<file path="src/rtl/disp_pkg.sv">
// ============================================================================
// Module      : disp_pkg
// Description : Shared constants, scan-state enum and BCD-to-segment lookup
//               for the seven-segment display scan controller.
// Revision    : 1.0 - initial release
// ============================================================================
`default_nettype none

package disp_pkg;

    // Active-low pin patterns
    localparam logic [6:0] SEG_OFF  = 7'h7F;
    localparam logic [6:0] SEG_DASH = 7'h3F;
    localparam logic [3:0] AN_OFF   = 4'hF;

    typedef enum logic [1:0] {
        IDLE  = 2'd0,
        BLANK = 2'd1,
        DRIVE = 2'd2
    } scan_state_e;

    // Active-low glyphs, bit order {g,f,e,d,c,b,a}; non-BCD codes show a dash.
    function automatic logic [6:0] bcd_to_seg(input logic [3:0] bcd);
        logic [6:0] seg;
        case (bcd)
            4'd0:    seg = 7'h40;
            4'd1:    seg = 7'h79;
            4'd2:    seg = 7'h24;
            4'd3:    seg = 7'h30;
            4'd4:    seg = 7'h19;
            4'd5:    seg = 7'h12;
            4'd6:    seg = 7'h02;
            4'd7:    seg = 7'h78;
            4'd8:    seg = 7'h00;
            4'd9:    seg = 7'h10;
            default: seg = SEG_DASH;
        endcase
        return seg;
    endfunction

endpackage

`default_nettype wire

</file>
<file path="src/rtl/decoder_2x4.sv">
// ============================================================================
// Module      : decoder_2x4
// Description : 2-to-4 one-hot decoder (active-high outputs).
// Ports       : sel_i    [1:0] binary select
//               onehot_o [3:0] one-hot result, bit sel_i set
// Revision    : 1.0 - initial release
// ============================================================================
`default_nettype none

module decoder_2x4 (
    input  logic [1:0] sel_i,
    output logic [3:0] onehot_o
);

    always_comb begin
        onehot_o = 4'b0001 << sel_i;
    end

endmodule

`default_nettype wire

</file>
<file path="src/rtl/seg7_encode.sv">
// ============================================================================
// Module      : seg7_encode
// Description : Combinational BCD to active-low seven-segment encoder.
// Ports       : bcd_i    [3:0] BCD digit (10-15 render as a dash)
//               seg_n_o  [6:0] segments {g,f,e,d,c,b,a}, active-low
// Revision    : 1.0 - initial release
// ============================================================================
`default_nettype none

module seg7_encode
    import disp_pkg::*;
(
    input  logic [3:0] bcd_i,
    output logic [6:0] seg_n_o
);

    assign seg_n_o = bcd_to_seg(bcd_i);

endmodule

`default_nettype wire

</file>
<file path="src/rtl/display_scan_ctrl.sv">
// ============================================================================
// Module      : display_scan_ctrl
// Description : Time-multiplexed scan controller for a 4-digit common-anode
//               seven-segment display. Each digit slot is REFRESH_DIV cycles:
//               BLANK_CYCLES with all anodes off (anti-ghosting), then the
//               selected anode driven. Digit data is latched at slot start.
// Ports       : clk          system clock
//               rst_n        synchronous active-low reset
//               en           scan enable (0 = dark, restart at digit 0)
//               digits_in    four BCD digits, [3:0] = rightmost
//               dp_in        decimal point request per digit
//               blank_in     force digit dark
//               lz_suppress  leading-zero suppression enable
//               an_n         anodes, active-low
//               seg_n        segments {g,f,e,d,c,b,a}, active-low
//               dp_n         decimal point, active-low
//               frame_done   one-cycle pulse after the digit 3 slot ends
// Options     : DISPLAY_SCAN_DP_BLINK_EN - blink the decimal point, toggling
//               every BLINK_FRAMES frames.
// Revision    : 1.0 - initial release
// ============================================================================
`default_nettype none

module display_scan_ctrl
    import disp_pkg::*;
#(
    parameter int REFRESH_DIV  = 100000,
    parameter int BLANK_CYCLES = 1000,
    parameter int BLINK_FRAMES = 125
) (
    input  logic        clk,
    input  logic        rst_n,
    input  logic        en,
    input  logic [15:0] digits_in,
    input  logic [3:0]  dp_in,
    input  logic [3:0]  blank_in,
    input  logic        lz_suppress,
    output logic [3:0]  an_n,
    output logic [6:0]  seg_n,
    output logic        dp_n,
    output logic        frame_done
);

    localparam int CNT_W = (REFRESH_DIV > 1) ? $clog2(REFRESH_DIV) : 1;
    localparam logic [CNT_W-1:0] C_BLANK_LAST = CNT_W'(BLANK_CYCLES - 1);
    localparam logic [CNT_W-1:0] C_SLOT_LAST  = CNT_W'(REFRESH_DIV - 1);

    scan_state_e      state_q, state_d;
    logic [1:0]       idx_q, idx_d;
    logic [CNT_W-1:0] cnt_q, cnt_d;
    logic             dark_q, dark_d;
    logic [3:0]       an_n_q, an_n_d;
    logic [6:0]       seg_n_q, seg_n_d;
    logic             dp_n_q, dp_n_d;
    logic             frame_done_q, frame_done_d;

    logic [1:0]       w_entry_idx;
    logic [3:0]       w_entry_digit;
    logic [6:0]       w_entry_seg;
    logic             w_entry_lz_dark;
    logic [3:0]       w_onehot;
    logic             w_phase_next;

    // A slot is only ever entered from IDLE (digit 0) or from the end of the
    // previous DRIVE, so the entering index is known without the FSM output.
    assign w_entry_idx   = (state_q == DRIVE) ? (idx_q + 2'd1) : 2'd0;
    assign w_entry_digit = digits_in[{w_entry_idx, 2'b00} +: 4];

    seg7_encode u_seg7_encode (
        .bcd_i   (w_entry_digit),
        .seg_n_o (w_entry_seg)
    );

    decoder_2x4 u_decoder_2x4 (
        .sel_i    (idx_q),
        .onehot_o (w_onehot)
    );

    // A digit is a leading zero when it and every more-significant digit is 0.
    always_comb begin
        w_entry_lz_dark = 1'b0;
        case (w_entry_idx)
            2'd3:    w_entry_lz_dark = (digits_in[15:12] == 4'd0);
            2'd2:    w_entry_lz_dark = (digits_in[15:8]  == 8'd0);
            2'd1:    w_entry_lz_dark = (digits_in[15:4]  == 12'd0);
            default: w_entry_lz_dark = 1'b0;
        endcase
        w_entry_lz_dark = w_entry_lz_dark & lz_suppress;
    end

`ifdef DISPLAY_SCAN_DP_BLINK_EN
    localparam int BLINK_W = (BLINK_FRAMES > 1) ? $clog2(BLINK_FRAMES) : 1;
    localparam logic [BLINK_W-1:0] C_BLINK_LAST = BLINK_W'(BLINK_FRAMES - 1);

    logic [BLINK_W-1:0] blink_cnt_q, blink_cnt_d;
    logic               phase_q, phase_d;
    logic               w_frame_end;

    assign w_frame_end = en && (state_q == DRIVE) && (idx_q == 2'd3)
                         && (cnt_q == C_SLOT_LAST);

    always_comb begin
        blink_cnt_d = blink_cnt_q;
        phase_d     = phase_q;
        if (!en) begin
            blink_cnt_d = '0;
            phase_d     = 1'b1;
        end else if (w_frame_end) begin
            if (blink_cnt_q == C_BLINK_LAST) begin
                blink_cnt_d = '0;
                phase_d     = ~phase_q;
            end else begin
                blink_cnt_d = blink_cnt_q + 1'b1;
            end
        end
    end

    always_ff @(posedge clk) begin
        if (!rst_n) begin
            blink_cnt_q <= '0;
            phase_q     <= 1'b1;
        end else begin
            blink_cnt_q <= blink_cnt_d;
            phase_q     <= phase_d;
        end
    end

    // Next phase, so a slot starting on a frame boundary sees the new phase.
    assign w_phase_next = phase_d;
`else
    // No blinking: the point follows dp_in; the blink period has no effect.
    assign w_phase_next = (BLINK_FRAMES >= 0) | 1'b1;
`endif

    // Next-state and registered-output logic. Outputs are computed for the
    // state being entered so they line up with state_q after the edge.
    always_comb begin
        state_d      = state_q;
        idx_d        = idx_q;
        cnt_d        = cnt_q;
        dark_d       = dark_q;
        an_n_d       = AN_OFF;
        seg_n_d      = seg_n_q;
        dp_n_d       = dp_n_q;
        frame_done_d = 1'b0;

        if (!en) begin
            state_d = IDLE;
            idx_d   = 2'd0;
            cnt_d   = '0;
            seg_n_d = SEG_OFF;
            dp_n_d  = 1'b1;
        end else begin
            case (state_q)
                IDLE: begin
                    state_d = BLANK;
                    idx_d   = 2'd0;
                    cnt_d   = '0;
                end
                BLANK: begin
                    cnt_d = cnt_q + 1'b1;
                    if (cnt_q == C_BLANK_LAST) begin
                        state_d = DRIVE;
                        an_n_d  = dark_q ? AN_OFF : ~w_onehot;
                    end
                end
                DRIVE: begin
                    if (cnt_q == C_SLOT_LAST) begin
                        state_d      = BLANK;
                        cnt_d        = '0;
                        idx_d        = w_entry_idx;
                        frame_done_d = (idx_q == 2'd3);
                    end else begin
                        cnt_d  = cnt_q + 1'b1;
                        an_n_d = dark_q ? AN_OFF : ~w_onehot;
                    end
                end
                default: begin
                    state_d = IDLE;
                    idx_d   = 2'd0;
                    cnt_d   = '0;
                    seg_n_d = SEG_OFF;
                    dp_n_d  = 1'b1;
                end
            endcase

            // Slot entry: latch this digit's glyph, point and darkness.
            if (state_d == BLANK && state_q != BLANK) begin
                seg_n_d = w_entry_seg;
                dp_n_d  = ~(dp_in[w_entry_idx] & w_phase_next);
                dark_d  = blank_in[w_entry_idx] | w_entry_lz_dark;
            end
        end
    end

    always_ff @(posedge clk) begin
        if (!rst_n) begin
            state_q      <= IDLE;
            idx_q        <= 2'd0;
            cnt_q        <= '0;
            dark_q       <= 1'b0;
            an_n_q       <= AN_OFF;
            seg_n_q      <= SEG_OFF;
            dp_n_q       <= 1'b1;
            frame_done_q <= 1'b0;
        end else begin
            state_q      <= state_d;
            idx_q        <= idx_d;
            cnt_q        <= cnt_d;
            dark_q       <= dark_d;
            an_n_q       <= an_n_d;
            seg_n_q      <= seg_n_d;
            dp_n_q       <= dp_n_d;
            frame_done_q <= frame_done_d;
        end
    end

    assign an_n       = an_n_q;
    assign seg_n      = seg_n_q;
    assign dp_n       = dp_n_q;
    assign frame_done = frame_done_q;

endmodule

`default_nettype wire

</file>
<file path="config.mk">
export PLATFORM = ihp-sg13g2
export DESIGN_NAME = display_scan_ctrl
export DESIGN_NICKNAME = d
export VERILOG_FILES = /design/src/rtl/disp_pkg.sv /design/src/rtl/decoder_2x4.sv /design/src/rtl/seg7_encode.sv /design/src/rtl/display_scan_ctrl.sv
export SDC_FILE = /design/constraint.sdc
export NUM_CORES = 1
export LEC_CHECK = 0
export BUFFER_PORTS_ARGS = -buffer_cell sg13g2_buf_2
export CAP_MARGIN = 5
export CORE_ASPECT_RATIO = 1.1
export CORE_MARGIN = 24
export CORE_UTILIZATION = 33
export DETAILED_ROUTE_END_ITERATION = 6
export HOLD_SLACK_MARGIN = 0.05
export PLACE_DENSITY = 0.49
export SYNTH_ARGS = -nofsm -noshare
export SYNTH_HDL_FRONTEND = slang
export SYNTH_SLANG_ARGS = --single-unit
export TNS_END_PERCENT = 10
</file>
<file path="constraint.sdc">
create_clock -name clk -period 4 [get_ports clk]
set_input_delay 1.2 -clock clk [delete_from_list [all_inputs] [get_ports clk]]
set_output_delay 1.2 -clock clk [all_outputs]
set_load 0.03 [all_outputs]
</file>
==> results of run 1 <==
area by class of cell:
| cell class | instances | area (um2) |
|---|---|---|
| Inverter | 8 | 43.55 |
| Tie cell | 35 | 254.0 |
| Fill cell | 693 | 6225 |
| Clock buffer | 9 | 130.6 |
| Clock inverter | 5 | 27.22 |
| Multi-Input combinational cell | 183 | 1787 |
| Timing Repair Buffer | 50 | 435.5 |
| Sequential cell | 35 | 1715 |
registers in the layout, summed over array words and instances, names as in the netlist:
register    cells
idx_q           2
frame_done      1
dark_q          1
seg_n           7
cnt_q          17
an_n            4
state_q         2
dp_n            1
per-stage QoR:
stage          cell area (um2)  utilization [%]
2_1_floorplan             3914                -
3_3_place_gp              4235            39.88
3_5_place_dp              4235            39.88
4_1_cts                   4393            41.37
5_1_grt                   4393            41.37
6_report                  4393            41.37
cells by family after synthesis:
logic type | after synthesis | synth area share, %
AO/OA/AOI/OAI | 50 | 13.70
buffers and inverters | 20 | 4.305
other | 1 | 0.1979
XOR/XNOR | 16 | 6.334
AND/OR/NAND/NOR | 114 | 27.22
flip-flops | 35 | 46.76
multiplexers | 3 | 1.485
Yosys cell counts:
| cell type | instances |
|---|---|
| nor2_1 | 41 |
| dfrbpq_1 | 35 |
| o21ai_1 | 18 |
| a21oi_1 | 17 |
| nand2_1 | 17 |
| nand2b_1 | 16 |
| xnor2_1 | 9 |
| buf_1 | 8 |
| inv_1 | 8 |
| a22oi_1 | 7 |
| nor4_1 | 7 |
| or2_1 | 7 |
| xor2_1 | 7 |
| and3_1 | 5 |
| nand4_1 | 5 |
| a21o_1 | 4 |
| a221oi_1 | 4 |
| nand3_1 | 4 |
| and4_1 | 3 |
| mux2_1 | 3 |
| nor2b_1 | 3 |
| and2_1 | 2 |
| buf_2 | 2 |
| nor3_1 | 2 |
| buf_4 | 1 |
| buf_8 | 1 |
| nand2b_2 | 1 |
| nor3_2 | 1 |
| tiehi | 1 |
power groups by stage:
| stage | logic (uW) | clock network [uW] | registers (uW) |
|---|---|---|---|
| after floorplan | 21.8 | 0 | 473 |
| after global placement | 41.6 | 0 | 471 |
| after detailed placement | 41.8 | 0 | 471 |
| after CTS | 41.9 | 185 | 465 |
| after global routing | 46.5 | 198 | 465 |
| final | 41.8 | 175 | 465 |
routing by layer:
layer / part of all wire [%] / vias to the layer above / wire (um)
Metal1: - / 977 / -
Metal2: 53 / 757 / 3833
Metal3: 46 / 5 / 3342
Metal4: 0.19 / 0 / 14
Metal5: 0 / - / 0
worst max-delay path by stage:
stage / end / slack (ns) / startpoint
2_1_floorplan: seg_n[0] / 1.94 / digits_in[8]
3_3_place_gp: seg_n[0] / 1.64 / digits_in[8]
3_5_place_dp: seg_n[3] / 1.61 / digits_in[8]
4_1_cts: seg_n[3] / 1.84 / digits_in[8]
5_1_grt: seg_n[3] / 1.72 / digits_in[10]
6_report: seg_n[3] / 1.80 / digits_in[8]
worst reg2reg max path, stage delays in order (launching register included):
cell and delay, ns:
dfrbpq_1 0.22, nand4_1 0.24, nor2_1 0.22, and3_1 0.26
o21ai_1 0.19, nand2b_2 0.12, buf_1 0.20, nor2_1 0.07
a21oi_1 0.06
==> impl_metrics.csv, run 1 <==
group,metric,value,unit
run_status,status,"completed",
global_route,grt_max_degree,9,
die,row_count,28,
power_and_ir_drop,leakage,0.3992,uW
sta,setup_viol,0,
min_path,hold_start,"seg_n[4]",
critical_path,cp_common_cell,"o21ai_1",
synthesis,syn_inst,239,
placed_design,place_ws,1.613,ns
sta,skew,0.006427,ns
routing,drt_drc_violations_left,0,
global_route,antenna_found_initial,0,
critical_path,rr_endpoint,"dp_n",
critical_path,cp.depth,8,
die,core_region_area,10620,um2
run,maxCapViolCount,0,
power_and_ir_drop,switching_share,16.69,%
global_route,grt-busiest-layer,"Metal2",
sta,final_max_slew_viol_count,0,
global_route,overflow,0,
synthesis,synth_cell_types,29,
placed_design,place_congestion,0.5087,
synthesis,synthTopCellsByArea,"dfrbpq_1 (47%), nor2_1 (8.1%), o21ai_1 (4.5%), a21oi_1 (4.2%), nand2b_1 (4.0%)",
synthesis,synth_area_per_cell,15.34,um2
critical_path,required,4.10,ns
routing,wl_per_cell,22.12,um
synthesis,synth_warnings,1,
clock_tree,ctsLongestPathBuffers,2,
critical_path,crit_chain,"buf_2 -> nand2b_1 -> o21ai_1 -> a221oi_1 -> a21o_1 -> a22oi_1 -> o21ai_1 -> o21ai_1",
routing,drt_iter0_markers,64,
finish,final_cell_mix,"nor2_1 (41), buf_2 (40), dfrbpq_1 (35), tiehi (35), o21ai_1 (18)",
critical_path,reg2reg_setup_slack,2.30,ns
finish,diodes,0,
critical_path,cp-start-kind,"primary input",
clock_tree,tritoncts,"done",
sta,fmax,454.5,MHz
routing,drtAntennaViolNets,0,
die,die_w,148.5,um
global_route,use_metal3,7.391,%
die,nWellTaps,0,
routing,vias_per_cell,5.351,
global_route,grt_usage,4.344,%
critical_path,cp_top_family,"compound AO/OA/AOI/OAI gates",
synthesis,netlist_area,3667,um2
power_and_ir_drop,p_total,681.9,uW
power_and_ir_drop,power_frac_seq,68.2,%
die,ios,41,
critical_path,worst_setup_path_end_kind,"flip-flop",
clock_tree,cts.sinks,35,
synthesis,ys_seq_elements,35,
clock_tree,h-tree-depth,3,
clock_tree,cts_made_buffers,9,
finish,nNetsFinal,350,
global_route,use_metal4,0,%
sta,period_minus_slack,2.200,ns
critical_path,path_buf_inv,1,
routing,drt_first_pass_iters,4,
sta,tightestPinTransition,0.4957,ns
power_and_ir_drop,vdd_drop_max,2060,uV
min_path,hold_end,"seg_n[4]",
power_and_ir_drop,p_sw,113.8,uW
min_path,hold_path_depth,2,
sta,finalCritPeriodShare,55.01,%
synthesis,yosys.area.top_type_share,46.76,%
finish,drive_gt1_share,15.69,%
finish,layout_commonest_cell,"nor2_1",
global_route,grt_pass1_vias,1823,
critical_path,rr_worst_depth,8,
routing,vias,1739,
routing,wl,7.189,mm
power_and_ir_drop,p_per_area,155.2,nW/um2
power_and_ir_drop,combPwrFrac,6.1,%
min_path,min_path_type,"reg2reg",
clock_tree,cts_root_buf,"buf_4",
finish,fin_cells,325,
critical_path,cp_max_fo,7,
critical_path,reg2reg_from,"cnt_q[3]",
synthesis,yosysTopAreaCell,"dfrbpq_1",
sta,rsz0062_at_grt,"no",
finish,syn2layout_area_growth,19.79,%
global_route,grt_pass1_wl,11.36,mm
sta,relSlewSlack,80.23,%
placed_design,dp_cells,311,
critical_path,critPathKind,"in2reg",
synthesis,synth-seq-area-share,46.76,%
power_and_ir_drop,p_int,567.6,uW
sta,layout_setup_ws,1.800,ns
critical_path,max_stage_delay,0.44,ns
placed_design,portBuffers,40,
critical_path,cpMaxStageDelayCell,"a221oi_1",
sta,drv_fanout,0,
die,die_area,23550,um2
die,start_util,34.54,%
clock_tree,ctsHoldBuffers,0,
sta,final_hold_viol_count,0,
clock_tree,clk_pin_slew,0.04,ns
global_route,grt_use_metal2,10.23,%
clock_tree,insertion_delay,0.22,ns
critical_path,cp.arrival,2.30,ns
die,die_h,158.6,um
clock_tree,cts_setup_buffers,0,
clock_tree,cts_resized,0,
placed_design,hpwl,5.712,mm
power_and_ir_drop,p_clk_share,25.6,%
sta,fin_tns_setup,0,ns
sta,hold_slack,0.3035,ns
Power figures use the tool's default switching activity.
==> inputs of run 2 (changes only) <==
Settings changed: ABC_AREA set to 1.
Clock period 4 ns to 2.2 ns, I/O delays scaled along.
==> impl_metrics.csv, run 2 <==
group,metric,value,unit
critical_path,rr_worst_depth,12,
critical_path,worst_setup_path_end_kind,"flip-flop",
sta,rsz0062_at_grt,"no",
synthesis,yosys.area.top_type_share,49.27,%
finish,layout_commonest_cell,"inv_1",
routing,drtAntennaViolNets,0,
routing,wl_per_cell,20.74,um
clock_tree,insertion_delay,0.23,ns
sta,finalCritPeriodShare,72.68,%
sta,period_minus_slack,1.599,ns
synthesis,synth_area_per_cell,13.86,um2
clock_tree,cts_made_buffers,9,
sta,layout_setup_ws,0.6011,ns
sta,drv_fanout,0,
power_and_ir_drop,p_int,1031,uW
critical_path,reg2reg_from,"cnt_q[0]",
finish,n_fill_cell,655,
critical_path,required,2.31,ns
finish,drive_gt1_share,18.24,%
sta,skew,0.01029,ns
placed_design,place_area,4097,um2
placed_design,place_ws,0.5145,ns
synthesis,synthTopCellsByArea,"dfrbpq_1 (49%), nand2_1 (8.1%), nor2_1 (8.1%), inv_1 (6.1%), nor3_1 (5.2%)",
die,row_count,27,
sta,hold_slack,0.2901,ns
clock_tree,cts_root_buf,"buf_4",
clock_tree,cts_setup_buffers,0,
routing,drt_drc_violations_left,0,
run,maxCapViolCount,0,
synthesis,yosysTopAreaCell,"dfrbpq_1",
die,die_area,22720,um2
placed_design,portBuffers,40,
power_and_ir_drop,p_clk_share,25.6,%
sta,fin_tns_setup,0,ns
critical_path,critPathKind,"reg2reg",
synthesis,syn_inst,251,
sta,relSlewSlack,89.29,%
clock_tree,cts_resized,0,
routing,drt_iter0_markers,78,
finish,largest_register_ffs,17,
power_and_ir_drop,vdd_drop_max,2371,uV
power_and_ir_drop,switching_share,17.18,%
synthesis,synth-seq-area-share,49.27,%
critical_path,cp_max_fo,8,
min_path,hold_start,"cnt_q[0]",
critical_path,rr_endpoint,"seg_n[0]",
routing,drt_first_pass_iters,4,
die,nWellTaps,0,
power_and_ir_drop,p_per_area,292.7,nW/um2
global_route,antenna_found_initial,0,
finish,design_area,4255,um2
sta,final_hold_viol_count,0,
power_and_ir_drop,p_sw,214.0,uW
die,core_region_area,9945,um2
finish,final_cell_mix,"inv_1 (44), buf_2 (40), nor2_1 (39), nand2_1 (39)",
run_status,status,"completed",
placed_design,hpwl,5.864,mm
critical_path,cp.arrival,1.71,ns
die,start_util,34.99,%
min_path,hold_end,"cnt_q[0]",
finish,diodes,0,
placed_design,place_congestion,0.5345,
global_route,grt_pass1_vias,1850,
global_route,grt_usage,4.429,%
sta,setup_viol,0,
global_route,overflow,0,
synthesis,synth_flop_cell,"dfrbpq_1",
clock_tree,tritoncts,"done",
synthesis,synth_cell_types,23,
sta,fmax,625.4,MHz
clock_tree,cts.sinks,35,
critical_path,cp-start-kind,"flip-flop",
routing,wl,7.051,mm
finish,regMostFlops,"cnt_q",
clock_tree,h-tree-depth,3,
die,ios,41,
sta,tightestPinTransition,0.2684,ns
synthesis,ys_seq_elements,35,
die,die_w,145.9,um
finish,syn2layout_area_growth,22.26,%
power_and_ir_drop,leakage,0.3633,uW
synthesis,synth_warnings,1,
finish,post-route-util,42.78,%
synthesis,synth_common_cells,"inv_1 (39), nand2_1 (39), nor2_1 (39)",
clock_tree,ctsLongestPathBuffers,2,
routing,vias_per_cell,5.256,
sta,final_max_slew_viol_count,0,
synthesis,netlist_area,3480,um2
critical_path,reg2reg_setup_slack,0.60,ns
power_and_ir_drop,power_frac_seq,68.2,%
clock_tree,ctsHoldBuffers,0,
min_path,hold_path_depth,1,
global_route,grt_pass1_wl,11.15,mm
global_route,grt_max_degree,9,
routing,vias,1787,
power_and_ir_drop,combPwrFrac,6.2,%
die,die_h,155.7,um
min_path,min_path_type,"reg2reg",
finish,nNetsFinal,365,
clock_tree,clk_pin_slew,0.04,ns
## run 2: worst max path at each step
stage                            start        to  cells past startpoint
after global placement    digits_in[7]  seg_n[0]                     10
after CTS                     cnt_q[0]  seg_n[0]                     12
after floorplan           digits_in[5]  seg_n[3]                      9
final                         cnt_q[0]  seg_n[0]                     12
after global routing        state_q[1]  seg_n[0]                     13
after detailed placement            en  cnt_q[5]                      6
## run 2: logic make-up after synthesis
| kind of cell | synth area share (%) |
|---|---|
| flops | 49.27 |
| compound gates | 8.181 |
| simple gates | 35.61 |
| other cells | 0.2086 |
| buf+inv | 6.726 |
## run 2: through the flow
| step | power [uW] | cells |
|---|---|---|
| finish | 1245 | 340 |
| global route | 1296 | 340 |
| CTS | 1258 | 340 |
| detailed placement | 936.1 | 326 |
| global placement | 935.8 | 326 |
| floorplan | 901.9 | 285 |
## run 2: final cells by class
cell class | instances | area, um2 | area share, %
Tie cell | 35 | 254.0 | 5.970
Inverter | 40 | 219.5 | 5.160
Clock buffer | 9 | 130.6 | 3.070
Clock inverter | 5 | 27.22 | 0.6397
Timing Repair Buffer | 43 | 384.7 | 9.041
Multi-Input combinational cell | 173 | 1524 | 35.82
Sequential cell | 35 | 1715 | 40.30
## run 2: per-layer routing
layer | GRT usage [%] | wire [um] | vias to the layer above
Metal3 | 7.645 | 3314 | 14
Metal5 | 0 | 0 | -
Metal2 | 10.38 | 3675 | 779
Metal1 | - | - | 994
Metal4 | 0 | 61 | 0
## run 2: power by group through the flow
stage	registers (uW)	clock network, uW	logic, uW
global route	850	360	86.5
CTS	849	332	76.7
global placement	860	0	75.9
floorplan	866	0	36.2
detailed placement	860	0	76.4
finish	850	319	76.7
## run 2: worst max-delay path, cell delays in order (launching register included)
cell	delay (ns)
dfrbpq_1	0.21
nand2_2	0.07
nor3_2	0.14
nand2_1	0.12
inv_1	0.10
nand2_1	0.09
nand3_1	0.07
nand2_1	0.15
inv_2	0.13
nor2_2	0.06
buf_1	0.16
a21o_1	0.15
nand2_1	0.04
